### src/rtl/irrigation_countdown_ctrl.sv
// MM:SS BCD countdown (00:00..59:59) with a seconds prescaler and an
// IDLE/RUNNING/PAUSED/DONE FSM that drives the irrigation valve.
module irrigation_countdown_ctrl #(
  parameter int TICK_DIV = 4,
  parameter int PS_W     = 16
) (
  input  logic        clock,
  input  logic        reset,
  input  logic [15:0] preset_bus,
  input  logic        load,
  input  logic        start,
  input  logic        pause,
  input  logic        abort,
  output logic [15:0] time_bus,
  output logic [1:0]  state,
  output logic        valve_on,
  output logic        done,
  output logic        preset_error
);

  localparam logic [1:0] ST_IDLE    = 2'd0;
  localparam logic [1:0] ST_RUNNING = 2'd1;
  localparam logic [1:0] ST_PAUSED  = 2'd2;
  localparam logic [1:0] ST_DONE    = 2'd3;

  localparam logic [PS_W-1:0] PS_LAST = PS_W'(TICK_DIV - 1);
  localparam logic [PS_W-1:0] PS_ONE  = PS_W'(1);

  logic [PS_W-1:0] ps_q;
  logic [PS_W-1:0] ps_n;
  logic [15:0]     time_n;
  logic [15:0]     time_dec;
  logic [1:0]      state_n;
  logic            done_n;
  logic            err_n;
  logic            tick;
  logic            preset_ok;
  logic            load_window;

  // Digit order is {min_tens, min_units, sec_tens, sec_units}.
  function automatic logic bcd_time_valid(input logic [15:0] t);
    return (t[15:12] <= 4'd5) && (t[11:8] <= 4'd9) &&
           (t[7:4]   <= 4'd5) && (t[3:0]  <= 4'd9);
  endfunction

  // One-second decrement with a borrow chain; 0000 is never fed in because
  // the FSM leaves RUNNING on the tick that reaches it.
  function automatic logic [15:0] bcd_time_dec(input logic [15:0] t);
    logic [3:0] mt;
    logic [3:0] mu;
    logic [3:0] st;
    logic [3:0] su;
    {mt, mu, st, su} = t;
    if (su != 4'd0) begin
      su = su - 4'd1;
    end else begin
      su = 4'd9;
      if (st != 4'd0) begin
        st = st - 4'd1;
      end else begin
        st = 4'd5;
        if (mu != 4'd0) begin
          mu = mu - 4'd1;
        end else begin
          mu = 4'd9;
          if (mt != 4'd0) begin
            mt = mt - 4'd1;
          end
        end
      end
    end
    return {mt, mu, st, su};
  endfunction

  assign tick        = (state == ST_RUNNING) && (ps_q == PS_LAST);
  assign time_dec    = bcd_time_dec(time_bus);
  assign preset_ok   = bcd_time_valid(preset_bus);
  assign load_window = (state == ST_IDLE) || (state == ST_DONE);

  // Commands resolve abort > load > pause > start; a load outside IDLE/DONE
  // has no effect at all, so the lower-priority commands still apply.
  always_comb begin
    state_n = state;
    time_n  = time_bus;
    ps_n    = ps_q;
    done_n  = 1'b0;
    err_n   = 1'b0;
    if (abort) begin
      state_n = ST_IDLE;
      time_n  = 16'h0000;
      ps_n    = '0;
    end else if (load && load_window) begin
      if (preset_ok) begin
        time_n  = preset_bus;
        state_n = ST_IDLE;
      end else begin
        err_n = 1'b1;
      end
    end else begin
      case (state)
        ST_IDLE: begin
          if (start && (time_bus != 16'h0000)) begin
            state_n = ST_RUNNING;
            ps_n    = '0;
          end
        end
        ST_RUNNING: begin
          ps_n = tick ? '0 : (ps_q + PS_ONE);
          if (tick) begin
            time_n = time_dec;
          end
          // Reaching 00:00 wins over a simultaneous pause.
          if (tick && (time_dec == 16'h0000)) begin
            state_n = ST_DONE;
            done_n  = 1'b1;
          end else if (pause) begin
            state_n = ST_PAUSED;
          end
        end
        ST_PAUSED: begin
          if (start) begin
            state_n = ST_RUNNING;
          end
        end
        default: begin
          state_n = state;
        end
      endcase
    end
  end

  always_ff @(posedge clock) begin
    if (!reset) begin
      state        <= ST_IDLE;
      time_bus     <= 16'h0000;
      ps_q         <= '0;
      valve_on     <= 1'b0;
      done         <= 1'b0;
      preset_error <= 1'b0;
    end else begin
      state        <= state_n;
      time_bus     <= time_n;
      ps_q         <= ps_n;
      valve_on     <= (state_n == ST_RUNNING);
      done         <= done_n;
      preset_error <= err_n;
    end
  end

endmodule

### config.mk
export PLATFORM = asap7
export DESIGN_NAME = irrigation_countdown_ctrl
export DESIGN_NICKNAME = d
export VERILOG_FILES = /design/src/rtl/irrigation_countdown_ctrl.sv
export SDC_FILE = /design/constraint.sdc
export NUM_CORES = 1
export LEC_CHECK = 0
export BUFFER_PORTS_ARGS = -buffer_cell BUFx2_ASAP7_75t_R
export CAP_MARGIN = 25
export CORE_MARGIN = 0.75
export CORE_UTILIZATION = 38
export CORNER = BC
export DETAILED_ROUTE_END_ITERATION = 10
export SYNTH_ARGS = -nofsm -noshare
export SYNTH_HDL_FRONTEND = slang
export SYNTH_SLANG_ARGS = --single-unit
export TNS_END_PERCENT = 1
### constraint.sdc
# times in ps, capacitances in fF
create_clock -name clock -period 240 [get_ports clock]
set_input_delay 48 -clock clock [delete_from_list [all_inputs] [get_ports clock]]
set_output_delay 48 -clock clock [all_outputs]
set_load 10 [all_outputs]
### asap7_excerpts/config.mk
# Some lines of asap7/config.mk
# The design's config.mk overrides what is set with ?=.
export DONT_USE_CELLS          = *x1p*_ASAP7* *xp*_ASAP7*
export DONT_USE_CELLS          += SDF* ICG*
export MIN_ROUTING_LAYER       ?= M2
export MIN_CLK_ROUTING_LAYER   ?= M4
export MAX_ROUTING_LAYER       ?= M7
### asap7_excerpts/tech.lef
# Some lines of asap7/lef/asap7_tech_1x_201209.lef
LAYER M2
  TYPE ROUTING ;
  DIRECTION HORIZONTAL ;
  WIDTH 0.018 ;
  PITCH 0.045 0.036 ;
END M2
LAYER M3
  TYPE ROUTING ;
  DIRECTION VERTICAL ;
  PITCH 0.036 ;
  WIDTH 0.018 ;
END M3
LAYER M4
  TYPE ROUTING ;
  DIRECTION HORIZONTAL ;
  PITCH 0.048 ;
  WIDTH 0.024 ;
END M4
LAYER M5
  TYPE ROUTING ;
  DIRECTION VERTICAL ;
  PITCH 0.048 ;
  WIDTH 0.024 ;
END M5
LAYER M6
  TYPE ROUTING ;
  DIRECTION HORIZONTAL ;
  PITCH 0.064 ;
  WIDTH 0.032 ;
END M6
LAYER M7
  TYPE ROUTING ;
  DIRECTION VERTICAL ;
  PITCH 0.064 ;
  WIDTH 0.032 ;
  TYPE ROUTING ;
  DIRECTION VERTICAL ;
END M7
# Some lines of asap7/lef/asap7sc7p5t_28_R_1x_220121a.lef
SITE asap7sc7p5t
  CLASS CORE ;
  SIZE 0.054 BY 0.270 ;
END asap7sc7p5t
### asap7_excerpts/setRC.tcl
# Some lines of asap7/setRC.tcl
# Resistance in kohm and capacitance in fF, per um of wire. Final timing uses extracted values instead.
set_layer_rc -layer M2 -resistance 4.62311E-02 -capacitance 1.84542E-01
set_layer_rc -layer M3 -resistance 3.63251E-02 -capacitance 1.53955E-01
set_layer_rc -layer M4 -resistance 2.03083E-02 -capacitance 1.89434E-01
set_layer_rc -layer M5 -resistance 1.93005E-02 -capacitance 1.71593E-01
set_layer_rc -layer M6 -resistance 1.18619E-02 -capacitance 1.76146E-01
set_layer_rc -layer M7 -resistance 1.25311E-02 -capacitance 1.47030E-01
set_wire_rc -signal -resistance 3.23151E-02 -capacitance 1.73323E-01
set_wire_rc -clock -resistance 5.13971E-02 -capacitance 1.44549E-01
### asap7_excerpts/cells.lib
/* Parts of the Liberty data used for synthesis and timing (excerpt, values as in the source).
   Cells: for some kinds of gate, the type with the most instances after synthesis of run 1. It also
   covers part of the worst setup path after synthesis of run 1. Some of that path's arcs have their
   delay table, in full. Where several tables fit an arc's edges, the slowest sets its delay; tables
   that set no delay on this path are left out. All files have the units and conditions of the
   first. Everything else is left out. */
/* asap7/lib/NLDM/asap7sc7p5t_AO_RVT_FF_nldm_211120.lib.gz */
library (asap7sc7p5t_AO_RVT_FF_nldm_211120) {
  delay_model : table_lookup;
  capacitive_load_unit (1,ff);
  leakage_power_unit : "1pW";
  time_unit : "1ps";
  voltage_unit : "1V";
  nom_temperature : 0;
  nom_voltage : 0.77;
  operating_conditions (PVT_0P77V_0C) {
    process : 1;
    temperature : 0;
    voltage : 0.77;
  }
  cell (AO21x1_ASAP7_75t_R) {
    area : 0.08748;
    leakage_power () {
      value : 82.0151;
    }
    pin (Y) {
      direction : output;
      function : "(A1 * A2) + (B)";
    }
    pin (A1) {
      direction : input;
      capacitance : 0.620008;
      rise_capacitance : 0.620008;
      fall_capacitance : 0.611597;
    }
    pin (A2) {
      direction : input;
      capacitance : 0.634173;
      rise_capacitance : 0.634173;
      fall_capacitance : 0.634001;
    }
    pin (B) {
      direction : input;
      capacitance : 0.634463;
      rise_capacitance : 0.626818;
      fall_capacitance : 0.634463;
    }
  }
}
/* asap7/lib/NLDM/asap7sc7p5t_INVBUF_RVT_FF_nldm_220122.lib.gz */
library (asap7sc7p5t_INVBUF_RVT_FF_nldm_211120) {
  cell (INVx1_ASAP7_75t_R) {
    area : 0.04374;
    leakage_power () {
      value : 32.6162;
    }
    pin (Y) {
      direction : output;
      function : "!A";
    }
    pin (A) {
      direction : input;
      capacitance : 0.683716;
      rise_capacitance : 0.683678;
      fall_capacitance : 0.683716;
    }
  }
}
/* asap7/lib/NLDM/asap7sc7p5t_SIMPLE_RVT_FF_nldm_211120.lib.gz */
library (asap7sc7p5t_SIMPLE_RVT_FF_nldm_250407) {
  lu_table_template (delay_template_7x7) {
    variable_1 : input_net_transition;
    variable_2 : total_output_net_capacitance;
  }
  cell (AND3x1_ASAP7_75t_R) {
    area : 0.08748;
    pin (Y) {
      direction : output;
      function : "(A * B * C)";
      timing () {
        related_pin : "A";
        timing_sense : positive_unate;
        timing_type : combinational;
        cell_rise (delay_template_7x7) {
          index_1 ("5, 10, 20, 40, 80, 160, 320");
          index_2 ("0.72, 1.44, 2.88, 5.76, 11.52, 23.04, 46.08");
          values ( \
            "16.0344, 18.6404, 23.0903, 31.0843, 46.3355, 76.5464, 136.823", \
            "17.3127, 19.9042, 24.3472, 32.3537, 47.6155, 77.8285, 138.107", \
            "19.8466, 22.4517, 26.9087, 34.9106, 50.1874, 80.3965, 140.697", \
            "23.2598, 25.891, 30.4629, 38.6268, 53.9673, 84.1819, 144.492", \
            "28.0943, 30.7526, 35.2763, 43.4149, 58.9087, 89.3045, 149.595", \
            "34.8629, 37.6854, 42.2992, 50.426, 65.7889, 96.2693, 156.899", \
            "44.3464, 47.5245, 52.4611, 60.7998, 76.2058, 106.644, 167.15" \
          );
        }
      }
    }
    pin (A) {
      direction : input;
      capacitance : 0.653322;
      rise_capacitance : 0.652422;
      fall_capacitance : 0.653322;
    }
    pin (B) {
      direction : input;
      capacitance : 0.612447;
      rise_capacitance : 0.612447;
      fall_capacitance : 0.601276;
    }
    pin (C) {
      direction : input;
      capacitance : 0.645417;
      rise_capacitance : 0.645417;
      fall_capacitance : 0.633478;
    }
  }
  cell (OR3x1_ASAP7_75t_R) {
    area : 0.08748;
    cell_leakage_power : 72.8067;
    leakage_power () {
      value : 72.8067;
    }
    pin (Y) {
      direction : output;
      function : "(A) + (B) + (C)";
    }
    pin (A) {
      direction : input;
      capacitance : 0.653695;
      rise_capacitance : 0.653695;
      fall_capacitance : 0.652467;
    }
    pin (B) {
      direction : input;
      capacitance : 0.613187;
      rise_capacitance : 0.60146;
      fall_capacitance : 0.613187;
    }
    pin (C) {
      direction : input;
      capacitance : 0.646268;
      rise_capacitance : 0.633163;
      fall_capacitance : 0.646268;
    }
  }
  cell (XNOR2x1_ASAP7_75t_R) {
    area : 0.17496;
    pin (Y) {
      direction : output;
      function : "(A * B) + (!A * !B)";
      timing () {
        related_pin : "B";
        timing_sense : positive_unate;
        timing_type : combinational;
        when : "A";
        cell_rise (delay_template_7x7) {
          index_1 ("5, 10, 20, 40, 80, 160, 320");
          index_2 ("0.72, 1.44, 2.88, 5.76, 11.52, 23.04, 46.08");
          values ( \
            "14.3222, 15.7682, 18.2231, 22.494, 30.3464, 45.5787, 75.8628", \
            "15.2475, 16.6891, 19.1478, 23.4367, 31.2991, 46.5346, 76.8268", \
            "16.9695, 18.4264, 20.9045, 25.2026, 33.086, 48.3294, 78.6228", \
            "19.5197, 21.0044, 23.5344, 27.9265, 35.9312, 51.2158, 81.4997", \
            "23.2016, 24.7284, 27.3424, 31.7906, 39.8175, 55.2088, 85.5677", \
            "27.9449, 29.6063, 32.3423, 36.9622, 45.0867, 60.4646, 90.863", \
            "33.4665, 35.3585, 38.4442, 43.3694, 51.7756, 67.3256, 97.8166" \
          );
        }
      }
    }
    pin (A) {
      direction : input;
      capacitance : 1.68122;
      rise_capacitance : 1.63658;
      fall_capacitance : 1.68122;
    }
    pin (B) {
      direction : input;
      capacitance : 1.69924;
      rise_capacitance : 1.68495;
      fall_capacitance : 1.69924;
    }
  }
}
/* asap7/lib/NLDM/asap7sc7p5t_SEQ_RVT_FF_nldm_220123.lib */
library (asap7sc7p5t_SEQ_RVT_FF_nldm_220123) {
  cell (DFFHQNx1_ASAP7_75t_R) {
    area : 0.2916;
    leakage_power () {
      value : 150.698;
    }
    pin (QN) {
      direction : output;
      function : "IQN";
    }
    pin (CLK) {
      direction : input;
      capacitance : 0.52201;
      rise_capacitance : 0.517449;
      fall_capacitance : 0.52201;
    }
    pin (D) {
      direction : input;
      capacitance : 0.62135;
      rise_capacitance : 0.62135;
      fall_capacitance : 0.619256;
    }
    ff (IQN,IQNN) {
      clocked_on : "CLK";
      next_state : "!D";
    }
  }
}
== Yosys cells after proc, flatten, opt, wreduce, memory -nomap -nowiden ==
Cells that the tools add are included.

* Flip-flop bits (word level): 37
* Output and inout bits: 21
* Logic and storage cells: 75

* Add/subtract/negate cells: 5
* Magnitude comparators: 4
* Equality and inequality tests: 7
* Muxes and demuxes: 27
* Bitwise operators: 3
* Reductions and logical operators: 23

{| class="wikitable"
|+ Operators by type and width
! cell !! number
|-
| $mux 16 || 6
|-
| $mux 4 || 10
|-
| $pmux 16 s2 || 1
|-
| $add 16x1->16 const B || 1
|-
| $eq 16x2->1 const B || 1
|-
| $logic_not 16->1 || 1
|-
| $reduce_bool 16->1 || 1
|-
| $reduce_bool 4->1 || 4
|-
| $sub 4x1->4 const B || 4
|-
| $mux 2 || 7
|-
| $le 4x3->1 const B || 2
|-
| $le 4x4->1 const B || 2
|-
| $logic_and 1x1->1 || 7
|-
| $pmux 2 s3 || 1
|-
| $reduce_and 3->1 || 2
|-
| $reduce_bool 2->1 || 3
|-
| $eq 2x1->1 const B || 2
|-
| $eq 2x2->1 const B || 2
|-
| $reduce_or 4->1 || 1
|-
| $not 1->1 || 3
|-
| $reduce_or 3->1 || 1
|-
| $logic_not 2->1 || 1
|-
| $mux 1 || 2
|-
| $ne 2x1->1 const B || 1
|-
| other kinds (3) || 3
|}

== Longest topological paths before layout ==
Gate-level depths: netlist of run 1.

* Word-level depth: 12
* Mapped depth: 8

== Least setup slack after synthesis of run 1 ==
Ideal clock, no wire load.

* Kind: register -> register
* From: register time_bus[0]
* To: register state[1]
* Data arrival time: 212.1 ps
* Data required time: 224.8 ps
* Slack: 12.7 ps
* Stages on the path, launching flop included: 8
* Buffers on the path: 1
* Clock period less this slack: 227.3 ps
* Cells stage by stage: DFFHQNx1 AND3x1 BUFx6f AND4x2 XNOR2x1 AND5x2 OR3x1 AND3x2

* Longest elaborated chain between the ends: 8
* Elaborated cells between the ends (all ways): 15

{| class="wikitable"
|+ Ends and longest elaborated chain
! what !! line !! text
|-
| start, declared || 14 || <nowiki>output logic [15:0] time_bus,</nowiki>
|-
| start signal, assigned || 142 || <nowiki>time_bus <= time_n;</nowiki>
|-
| $sub 4x1->4 or $reduce_bool 4->1 (tied branches) || 55, 54 ||
|-
| $mux 4 || 54 || <nowiki>if (su != 4'd0) begin</nowiki>
|-
| $logic_not 16->1 || 113 || <nowiki>if (tick && (time_dec == 16'h0000)) begin</nowiki>
|-
| $logic_and 1x1->1 || 113 ||
|-
| $mux 2 || 113 ||
|-
| $pmux 2 s3 * || 100 || <nowiki>case (state)</nowiki>
|-
| $mux 2 * || 92 || <nowiki>end else if (load && load_window) begin</nowiki>
|-
| $mux 2 * || 88 || <nowiki>if (abort) begin</nowiki>
|-
| end signal, assigned || 141 || <nowiki>state <= state_n;</nowiki>
|-
| end, declared || 15 || <nowiki>output logic [1:0] state,</nowiki>
|}

Mark *: on every way between the ends. The rest lies on a longest branch, timed or not.
A chain may end at the register's enable or synchronous reset.

== Final worst setup path of run 1 ==
* From: register ps_q[4]
* To: register ps_q[14]

* Longest elaborated chain between the ends: 4
* Elaborated cells between the ends (all ways): 5

{| class="wikitable"
|+ Ends and longest elaborated chain
! what !! line !! text
|-
| start, declared || 29 || <nowiki>logic [PS_W-1:0] ps_q;</nowiki>
|-
| start signal, assigned || 143 || <nowiki>ps_q <= ps_n;</nowiki>
|-
| branches (longest 2 deep; another with $add 16x1->16) || - ||
|-
| $mux 16 * || 108 || <nowiki>ps_n = tick ? '0 : (ps_q + PS_ONE);</nowiki>
|-
| $pmux 16 s2 * || 100 ||
|}

Mark *: on every way between the ends.

== The excerpt's cells in the synthesized netlist of run 1 ==
{| class="wikitable"
|+ Cells by type
! cell type !! number !! total area (sq um)
|-
| DFFHQNx1 || 37 || 10.789
|-
| INVx1 || 33 || 1.443
|-
| AO21x1 || 24 || 2.100
|-
| OR3x1 || 23 || 2.012
|-
| AND3x1 || 14 || 1.225
|-
| XNOR2x1 || 2 || 0.350
|-
| types not in the excerpt (27) || 169 || 18.560
|-
| all cells || 302 || 36.479
|}

== Cell delays on the worst setup path before layout of run 1 ==
Ideal clock, no wire load.

* Kind: register -> register
* Clock arrival at the launching flip-flop: 0.0 ps

{| class="wikitable"
|+ Arcs
! cell type !! arc !! transitions !! slew at the input (ps) !! load capacitance (fF) !! arc delay (ps) !! arrival at the output (ps)
|-
| DFFHQNx1 || CLK->QN || rise->rise || 0.0 || 5.02 || 47.8 || 47.8
|-
| AND3x1 || A->Y || rise->rise || 37.9 || 1.33 || 25.1 || 72.9
|-
| BUFx6f || A->Y || rise->rise || 13.3 || 6.05 || 15.4 || 88.3
|-
| AND4x2 || C->Y || rise->rise || 9.5 || 5.71 || 35.2 || 123.5
|-
| XNOR2x1 || B->Y || rise->rise || 25.1 || 1.04 || 18.3 || 141.8
|-
| AND5x2 || D->Y || rise->rise || 24.5 || 2.36 || 33.5 || 175.3
|-
| OR3x1 || C->Y || rise->rise || 15.0 || 1.73 || 16.5 || 191.8
|-
| AND3x2 || C->Y || rise->rise || 13.6 || 0.62 || 20.4 || 212.1
|}

* Data arrival time: 212.1 ps
* Data required time: 224.8 ps
* Slack: 12.7 ps

==> results of run 1 <==
[worst max-delay path, cell delays in order, from the launching register on]
cell and delay (ps):
DFFHQNx1 43, BUFx3 21, OR4x1 29, OR3x1 30, OR4x1 37, OA21x2 21, OR3x1 21, NOR2x1 8
[worst min-delay path by stage]
stage,from,to,slack [ps],cells after the start
4_1_cts,reset,state[1],18,2
6_report,reset,state[1],19,2
3_5_place_dp,ps_q[15],ps_q[15],48,2
2_1_floorplan,ps_q[15],ps_q[15],45,2
3_3_place_gp,ps_q[15],ps_q[15],48,2
5_1_grt,reset,state[1],17,2
[placed cells by master (no fill, tap or decap), types with 2 or more instances in the layout]
cell type and n:
OA211x2 21, NOR3x1 2, OR4x1 4, AO21x1 24, BUFx2 48, OA21x2 16
BUFx3 28, OR3x1 23, AND5x2 4, INVx1 33, NOR2x1 9, AOI211x1 5
AND4x1 11, AO32x1 2, OR2x2 4, NAND2x1 20, AOI21x1 12, AND3x1 14
OAI21x1 10, AND2x2 16, AND3x2 2, DFFHQNx1 37, AND5x1 5, XNOR2x1 2
[per-layer routing]
metal  GRT usage [%]  share of wire (%)  up-vias
M7                 0                  0        -
M6                 0                  0        0
M5              2.11                2.3        0
M4              2.39                6.4       29
M3              15.1                 48      133
M2              18.8                 43     1585
M1                 -                  -     1188
[through the flow]
step / area (sq um) / power [W]
after detailed placement: 42.3 / 0.000313
after global placement: 42.3 / 0.000313
after floorplan: 36.5 / 0.000295
final: 42.9 / 0.000422
after CTS: 42.9 / 0.000424
after global routing: 42.9 / 0.000435
[area by class of cell]
| type | instances | area [sq um] | area share (%) |
|---|---|---|---|
| well taps | 72 | 2.10 | 4.90 |
| multi-input cells | 212 | 22.4 | 52.3 |
| flip-flops and latches | 37 | 10.8 | 25.2 |
| inverters | 34 | 1.50 | 3.50 |
| clock buffers | 7 | 0.554 | 1.29 |
| repair buffers | 70 | 5.51 | 12.9 |
[registers in the layout (all words and copies together), names as in the netlist]
signal,cells
done,1
preset_error,1
ps_q,16
state,2
time_bus,16
valve_on,1
[report_power, final]
group | internal [W] | total (W) | switching (W)
Clock | 0.0000435 | 0.000119 | 0.0000755
Sequential | 0.000232 | 0.000234 | 0.00000127
Combinational | 0.0000297 | 0.0000694 | 0.0000397
Total | 0.000306 | 0.000422 | 0.000116
[cells by family after synthesis]
kind of cell	Yosys count	share of synthesized area [%]
buffers and inverters	53	8.99
AND/OR/NAND/NOR	119	33.0
flip-flops	37	29.6
AO/OA/AOI/OAI	90	27.0
XOR/XNOR	3	1.40
==> flow_summary.yaml, run 1 <==
status:
  outcome: "finished, final reports clean"
sta:
  finalMaxSlewViolations: 0
  fin_hold_ws_ps: 19.4
  tightest_slew_ps: 64.7
  slew_headroom_pct: 79.8
  final-hold-violation-count: 0
  setup_ws_ps: 20.7
  finalSetupViolations: 0
  min_period_ps: 219
  timing.final.crit_share_pct: 91.4
  final.setup.tns_ps: 0
  rsz0062_at_grt: "no"
  max_freq_mhz: 4560
  clock-skew-final_ps: 3.12
clock_network:
  cts_tree: "built"
  post_cts_resized: 0
  cts_sinks: 37
  cts_root_buf: "BUFx2"
  insertion_delay_ps: 39
  clk_path_buf_depth: 2
  ctsHoldBuffers: 0
  post-cts-setup-buffer-count: 0
  ctsHtreeMaxLevel: 2
  clk_pin_slew_ps: 25
  cts_buffers: 5
synth:
  synthFlopType: "DFFHQNx1"
  syn_inst: 302
  yosys.area.top_type: "DFFHQNx1"
  synthArstFlopShare_pct: 0
  synth_top_area_share_pct: 29.6
  synth.cell_area_sq_um: 36.5
  ys_ff_latch: 37
  ys_seq_area_share_pct: 29.6
  yosysMostFrequentCell: "DFFHQNx1"
  yosysWarnings: 1
  avgSynthCellArea_sq_um: 0.121
  syn-num-nets: 324
  ys_types: 33
  synthTopCellsByArea: "DFFHQNx1 (30%), OA211x2 (6.7%), AO21x1 (5.8%)"
  yosys-top-cells-count: "DFFHQNx1 (37), INVx1 (33), AO21x1 (24)"
grt:
  grt_max_degree: 25
  grt_pass1_vias: 2802
  gr-usage-all-layers_pct: 7.89
  grt_pass1_wl_mm: 1.28
  grt_overflow: 0
floorplanning:
  core_area_sq_um: 95.0
  die_h_um: 11.3
  die_width_um: 11.3
  dieArea_sq_um: 128
  start_util_pct: 38.4
  rows: 36
  pin_count: 43
critical_path:
  critical_path_arrival_ps: 250
  worstSetupPathType: "flip-flop to flip-flop"
  r2r_cells: 7
  crit_path_end_kind: "flip-flop"
  r2r_setup_slack_ps: 21
  path_max_fanout: 6
  startpoint: "ps_q[4]"
  start_kind: "flip-flop"
  worst_ep_required_time_ps: 271
  reg2reg_to: "ps_q[14]"
  endpoint: "ps_q[14]"
  critical_path.reg2reg.startpoint: "ps_q[4]"
flow_run:
  maxCapViolCount: 0
route:
  drt_iter0_drc: 65
  firstDrtPassIters: 2
  vias_per_cell: 6.79
  totalWireLength_um: 778
  wl_m3_um: 370
  routedWlPerCell_um: 1.80
  post-route-drc-count: 0
  wl_m4_um: 50
  dr_total_vias: 2935
  wl_m2_um: 338
  drtAntennaViolNets: 0
power_and_ir_drop:
  vdd_drop_max_mv: 2.31
  p_leak_nw: 30.0
  powerDensity_nw_per_um2: 9850
placement:
  dp.final_hpwl_um: 594
  dp.cells: 425
  gp_congestion: 0.583
  io_buffers: 42
  dpl_worst_slack_ps: 19.7
finish:
  fin_util_pct: 45.1
  final_cells: 432
  diodes: 0
  fillCellCount: 521
  area_delta_synth_final_pct: 17.5
  layout.nets: 382
  drive_gt1_share_pct: 40.3
hold_path:
  hold_class: "input pin to flip-flop"
(Power assumes the default switching activity.)
==> inputs of run 2 (changes only) <==
CTS_BUF_LIST = BUFx4_ASAP7_75t_R BUFx8_ASAP7_75t_R   (was unset)
CTS_CLUSTER_SIZE = 10   (was unset)
SKIP_LAST_GASP = 1   (was unset)
==> flow_summary.yaml, run 2 (synthesis results as in run 1) <==
status:
  outcome: "finished, final reports clean"
finish:
  area_delta_synth_final_pct: 18.1
  drive_gt1_share_pct: 40.3
  diodes: 0
  final_cell_mix: "BUFx2 (42), DFFHQNx1 (37), INVx1 (33)"
  reg_top3: "ps_q (16), time_bus (16), state (2)"
  fin_util_pct: 45.4
  layout_commonest_cell: "BUFx2"
  layout.nets: 382
power_and_ir_drop:
  intPower_w: 0.000342
  p_leak_nw: 30.3
  power.share.clock_pct: 33.8
  p_comb_share_pct: 15.1
  vdd_drop_max_mv: 2.99
  swShare_pct: 25.6
  p_seq_share_pct: 51.1
  powerDensity_nw_per_um2: 10700
  power_switching_w: 0.000118
sta:
  fin_hold_ws_ps: 18.2
  max_freq_mhz: 4590
  finalMaxSlewViolations: 0
  slew_headroom_pct: 79.7
  rsz0062_at_grt: "no"
  tightest_slew_ps: 65.0
  min_period_ps: 218
  finalSetupViolations: 0
  final.setup.tns_ps: 0
  final-hold-violation-count: 0
  clock-skew-final_ps: 2.61
  timing.final.crit_share_pct: 90.7
clock_network:
  post_cts_resized: 0
  cts_root_buf: "BUFx4"
  cts_tree: "built"
  ctsHtreeMaxLevel: 2
  clk_pin_slew_ps: 17
  cts_buffers: 5
  post-cts-setup-buffer-count: 0
  insertion_delay_ps: 42
  ctsHoldBuffers: 0
  clk_path_buf_depth: 2
  cts_sinks: 37
critical_path:
  start_kind: "flip-flop"
  worst_ep_required_time_ps: 274
  max_stage_delay_ps: 42
  critical_path_arrival_ps: 252
  path_depth: 6
  crit_path_end_kind: "flip-flop"
  path_cells: "AND5x2 > AND4x2 > XNOR2x1 > AND5x2 > OR3x1 > AND3x2"
  path_buf_inv: 0
  crit_top_cell: "AND5x2"
  cpMaxStageDelayCell: "DFFHQNx1"
  path_max_fanout: 8
  worstSetupPathType: "flip-flop to flip-flop"
  r2r_cells: 6
  cp_top_family: "simple AND/OR/NAND/NOR gates"
placement:
  dp.final_hpwl_um: 594
  gp_congestion: 0.583
  io_buffers: 42
floorplanning:
  dieArea_sq_um: 128
  start_util_pct: 38.4
  pin_count: 43
  die_h_um: 11.3
  rows: 36
  die_width_um: 11.3
  core_area_sq_um: 95.0
route:
  vias_per_cell: 6.82
  wl_m3_um: 374
  dr_total_vias: 2948
  drt_iter0_drc: 74
  totalWireLength_um: 782
  post-route-drc-count: 0
  wl_m4_um: 50
  routedWlPerCell_um: 1.81
  firstDrtPassIters: 2
  wl_m2_um: 339
  drtAntennaViolNets: 0
hold_path:
  hold_depth: 2
  hold_class: "input pin to flip-flop"
grt:
  grt_overflow: 0
  grt_max_degree: 25
  grt_pass1_vias: 2793
  grt_pass1_wl_mm: 1.28
  gr-usage-all-layers_pct: 7.90
flow_run:
  maxCapViolCount: 0
[run 2: changes by cell type in the layout (fill, tap and decap cells not counted)]
cell / previous run / this run
BUFx8: 0 / 1
BUFx2: 48 / 42
BUFx4: 0 / 6
BUFx4f: 1 / 0
[run 2: metal layers]
layer	vias up	part of all wire, %	GRT usage, %
M7	-	0	0
M6	0	0	0
M5	0	2.3	2.11
M4	29	6.4	2.29
M3	135	48	15.1
M2	1596	43	18.9
M1	1188	-	-
[run 2: worst paths after layout]
check / from / endpoint / slack, ps
worst min-delay path: reset / state[1] / 18
worst min register to register: ps_q[15] / ps_q[15] / 48
worst max-delay path: time_bus[7] / state[1] / 22
worst max register to register: time_bus[7] / state[1] / 22
[run 2: cell type report]
type | count | area [sq um]
Fill cell | 524 | 51.9
Multi-Input combinational cell | 212 | 22.4
Sequential cell | 37 | 10.8
Timing Repair Buffer | 70 | 5.51
Tap cell | 72 | 2.10
Inverter | 34 | 1.50
Clock buffer | 7 | 0.787
[run 2: power groups by stage]
stage	Sequential [W]	Combinational (W)	Clock, W
2_1_floorplan	0.000243	0.0000522	0
3_3_place_gp	0.000243	0.0000693	0
3_5_place_dp	0.000243	0.0000694	0
4_1_cts	0.000235	0.0000695	0.000157
5_1_grt	0.000235	0.0000725	0.000164
6_report	0.000235	0.0000694	0.000155
[run 2: metrics by stage]
step,setup slack [ps],power [W],area [sq um],cells
floorplan,12.7,0.000295,36.5,302
global placement,21.3,0.000313,42.3,425
detailed placement,19.7,0.000313,42.3,425
CTS,23.5,0.000461,43.1,432
global route,18.0,0.000471,43.1,432
finish,22.3,0.000459,43.1,432
==> inputs of run 3 (changes only) <==
CORE_UTILIZATION = 45   (was 38)
PLACE_DENSITY = 0.67   (was unset)
REMOVE_ABC_BUFFERS = 1   (was unset)
==> flow_summary.yaml, run 3 (synthesis results as in run 1) <==
critical_path:
  path_buf_inv: 0
  worst_ep_required_time_ps: 282
  max_stage_delay_ps: 51
  crit_top_cell: "AND5x2"
  start_kind: "flip-flop"
  worstSetupPathType: "flip-flop to flip-flop"
  crit_path_end_kind: "flip-flop"
  critical_path_arrival_ps: 264
  cpMaxStageDelayCell: "DFFHQNx1"
  path_cells: "AND4x1 > AND5x2 > AND5x2 > NOR2x1 > AO21x1 > OA211x2"
  path_max_fanout: 11
  cp_top_family: "simple AND/OR/NAND/NOR gates"
placement:
  io_buffers: 42
  dpl_worst_slack_ps: 13.1
  dp.final_hpwl_um: 591
  gp_congestion: 0.530
finish:
  reg_top3: "ps_q (16), time_bus (16), state (2)"
  fillCellCount: 458
  area_delta_synth_final_pct: 17.1
  diodes: 0
  layout_commonest_cell: "BUFx2"
  final_cell_mix: "BUFx2 (42), DFFHQNx1 (37), INVx1 (33)"
  layout.nets: 379
  drive_gt1_share_pct: 39.9
floorplanning:
  die_h_um: 10.5
  start_util_pct: 45.7
  dieArea_sq_um: 110
  die_width_um: 10.5
  pin_count: 43
  rows: 33
  core_area_sq_um: 79.9
sta:
  setup_ws_ps: 17.9
  timing.final.crit_share_pct: 92.5
  finalSetupViolations: 0
  clock-skew-final_ps: 2.91
  final-hold-violation-count: 0
  rsz0062_at_grt: "no"
  tightest_slew_ps: 73.8
  slew_headroom_pct: 76.9
  finalMaxSlewViolations: 0
  min_period_ps: 222
  max_freq_mhz: 4500
  final.setup.tns_ps: 0
power_and_ir_drop:
  vdd_drop_max_mv: 4.02
  p_leak_nw: 29.9
  powerDensity_nw_per_um2: 10900
clock_network:
  cts_buffers: 5
  cts_tree: "built"
  post_cts_resized: 0
  ctsHoldBuffers: 0
  clk_pin_slew_ps: 18
  post-cts-setup-buffer-count: 0
  ctsHtreeMaxLevel: 2
  insertion_delay_ps: 42
  clk_path_buf_depth: 2
  cts_root_buf: "BUFx4"
  cts_sinks: 37
grt:
  grt_pass1_vias: 2860
  grt_overflow: 0
  grt_max_degree: 25
  gr-usage-all-layers_pct: 8.90
  grt_pass1_wl_mm: 1.28
hold_path:
  hold_class: "input pin to flip-flop"
route:
  dr_total_vias: 2964
  drt_iter0_drc: 38
  drtAntennaViolNets: 0
  vias_per_cell: 6.99
  totalWireLength_um: 782
  wl_m2_um: 303
  routedWlPerCell_um: 1.84
  post-route-drc-count: 0
  wl_m4_um: 52
  firstDrtPassIters: 3
  wl_m3_um: 409
flow_run:
  maxCapViolCount: 0
status:
  outcome: "finished, final reports clean"
==> run 3: cell count changes in the layout (fill, tap and decap cells not counted) <==
cell   previous run  this run
BUFx4             6         5
BUFx3            28        25
INVx3             0         1
INVx4             0         1
==> run 3: area by class of cell <==
cell class / count / area (sq um) / share of cell area, %
Clock inverter: 2 / 0.160 / 0.375
Clock buffer: 6 / 0.685 / 1.60
Sequential cell: 37 / 10.8 / 25.3
Tap cell: 66 / 1.92 / 4.51
Multi-Input combinational cell: 212 / 22.4 / 52.5
Inverter: 34 / 1.50 / 3.52
Timing Repair Buffer: 67 / 5.25 / 12.3
==> run 3: through the flow <==
step / cell area, sq um / util (%) / power, W / instances / hold slack (ps)
final: 42.7 / 53.5 / 0.000464 / 424 / 17.1
after global routing: 42.7 / 53.5 / 0.000474 / 424 / 16.2
after CTS: 42.7 / 53.5 / 0.000465 / 424 / 16.9
after detailed placement: 41.9 / 52.4 / 0.000312 / 416 / 47.5
after global placement: 41.9 / 52.4 / 0.000312 / 416 / 47.0
after floorplan: 34.7 / - / 0.000290 / 283 / 45.3
==> run 3: worst paths after layout <==
check	start	endpoint	slack (ps)	cells after the start
max	ps_q[5]	time_bus[0]	18	6
min	reset	state[1]	17	2
max reg2reg	ps_q[5]	time_bus[0]	18	6
min reg2reg	ps_q[15]	ps_q[15]	47	2
==> run 3: worst reg2reg max path, stage delays in order (launching register included) <==
cell and delay [ps]:
DFFHQNx1 51, AND4x1 27, AND5x2 31, AND5x2 35, NOR2x1 32, AO21x1 25, OA211x2 21
==> run 3: layer usage <==
layer / vias up / global-route usage [%] / part of all wire [%]
M6: 0 / 0 / 0
M7: - / 0 / 0
M3: 150 / 20.0 / 52
M4: 25 / 2.35 / 6.6
M2: 1606 / 18.3 / 39
M1: 1183 / - / -
M5: 0 / 1.99 / 2.2
==> run 3: report_power, final <==
part | leakage (nW) | total (W) | switching (W) | internal (W)
Sequential | 6.10 | 0.000234 | 0.00000120 | 0.000233
Combinational | 23.2 | 0.0000687 | 0.0000393 | 0.0000293
Clock | 0.647 | 0.000161 | 0.0000874 | 0.0000735
Total | 29.9 | 0.000464 | 0.000128 | 0.000336
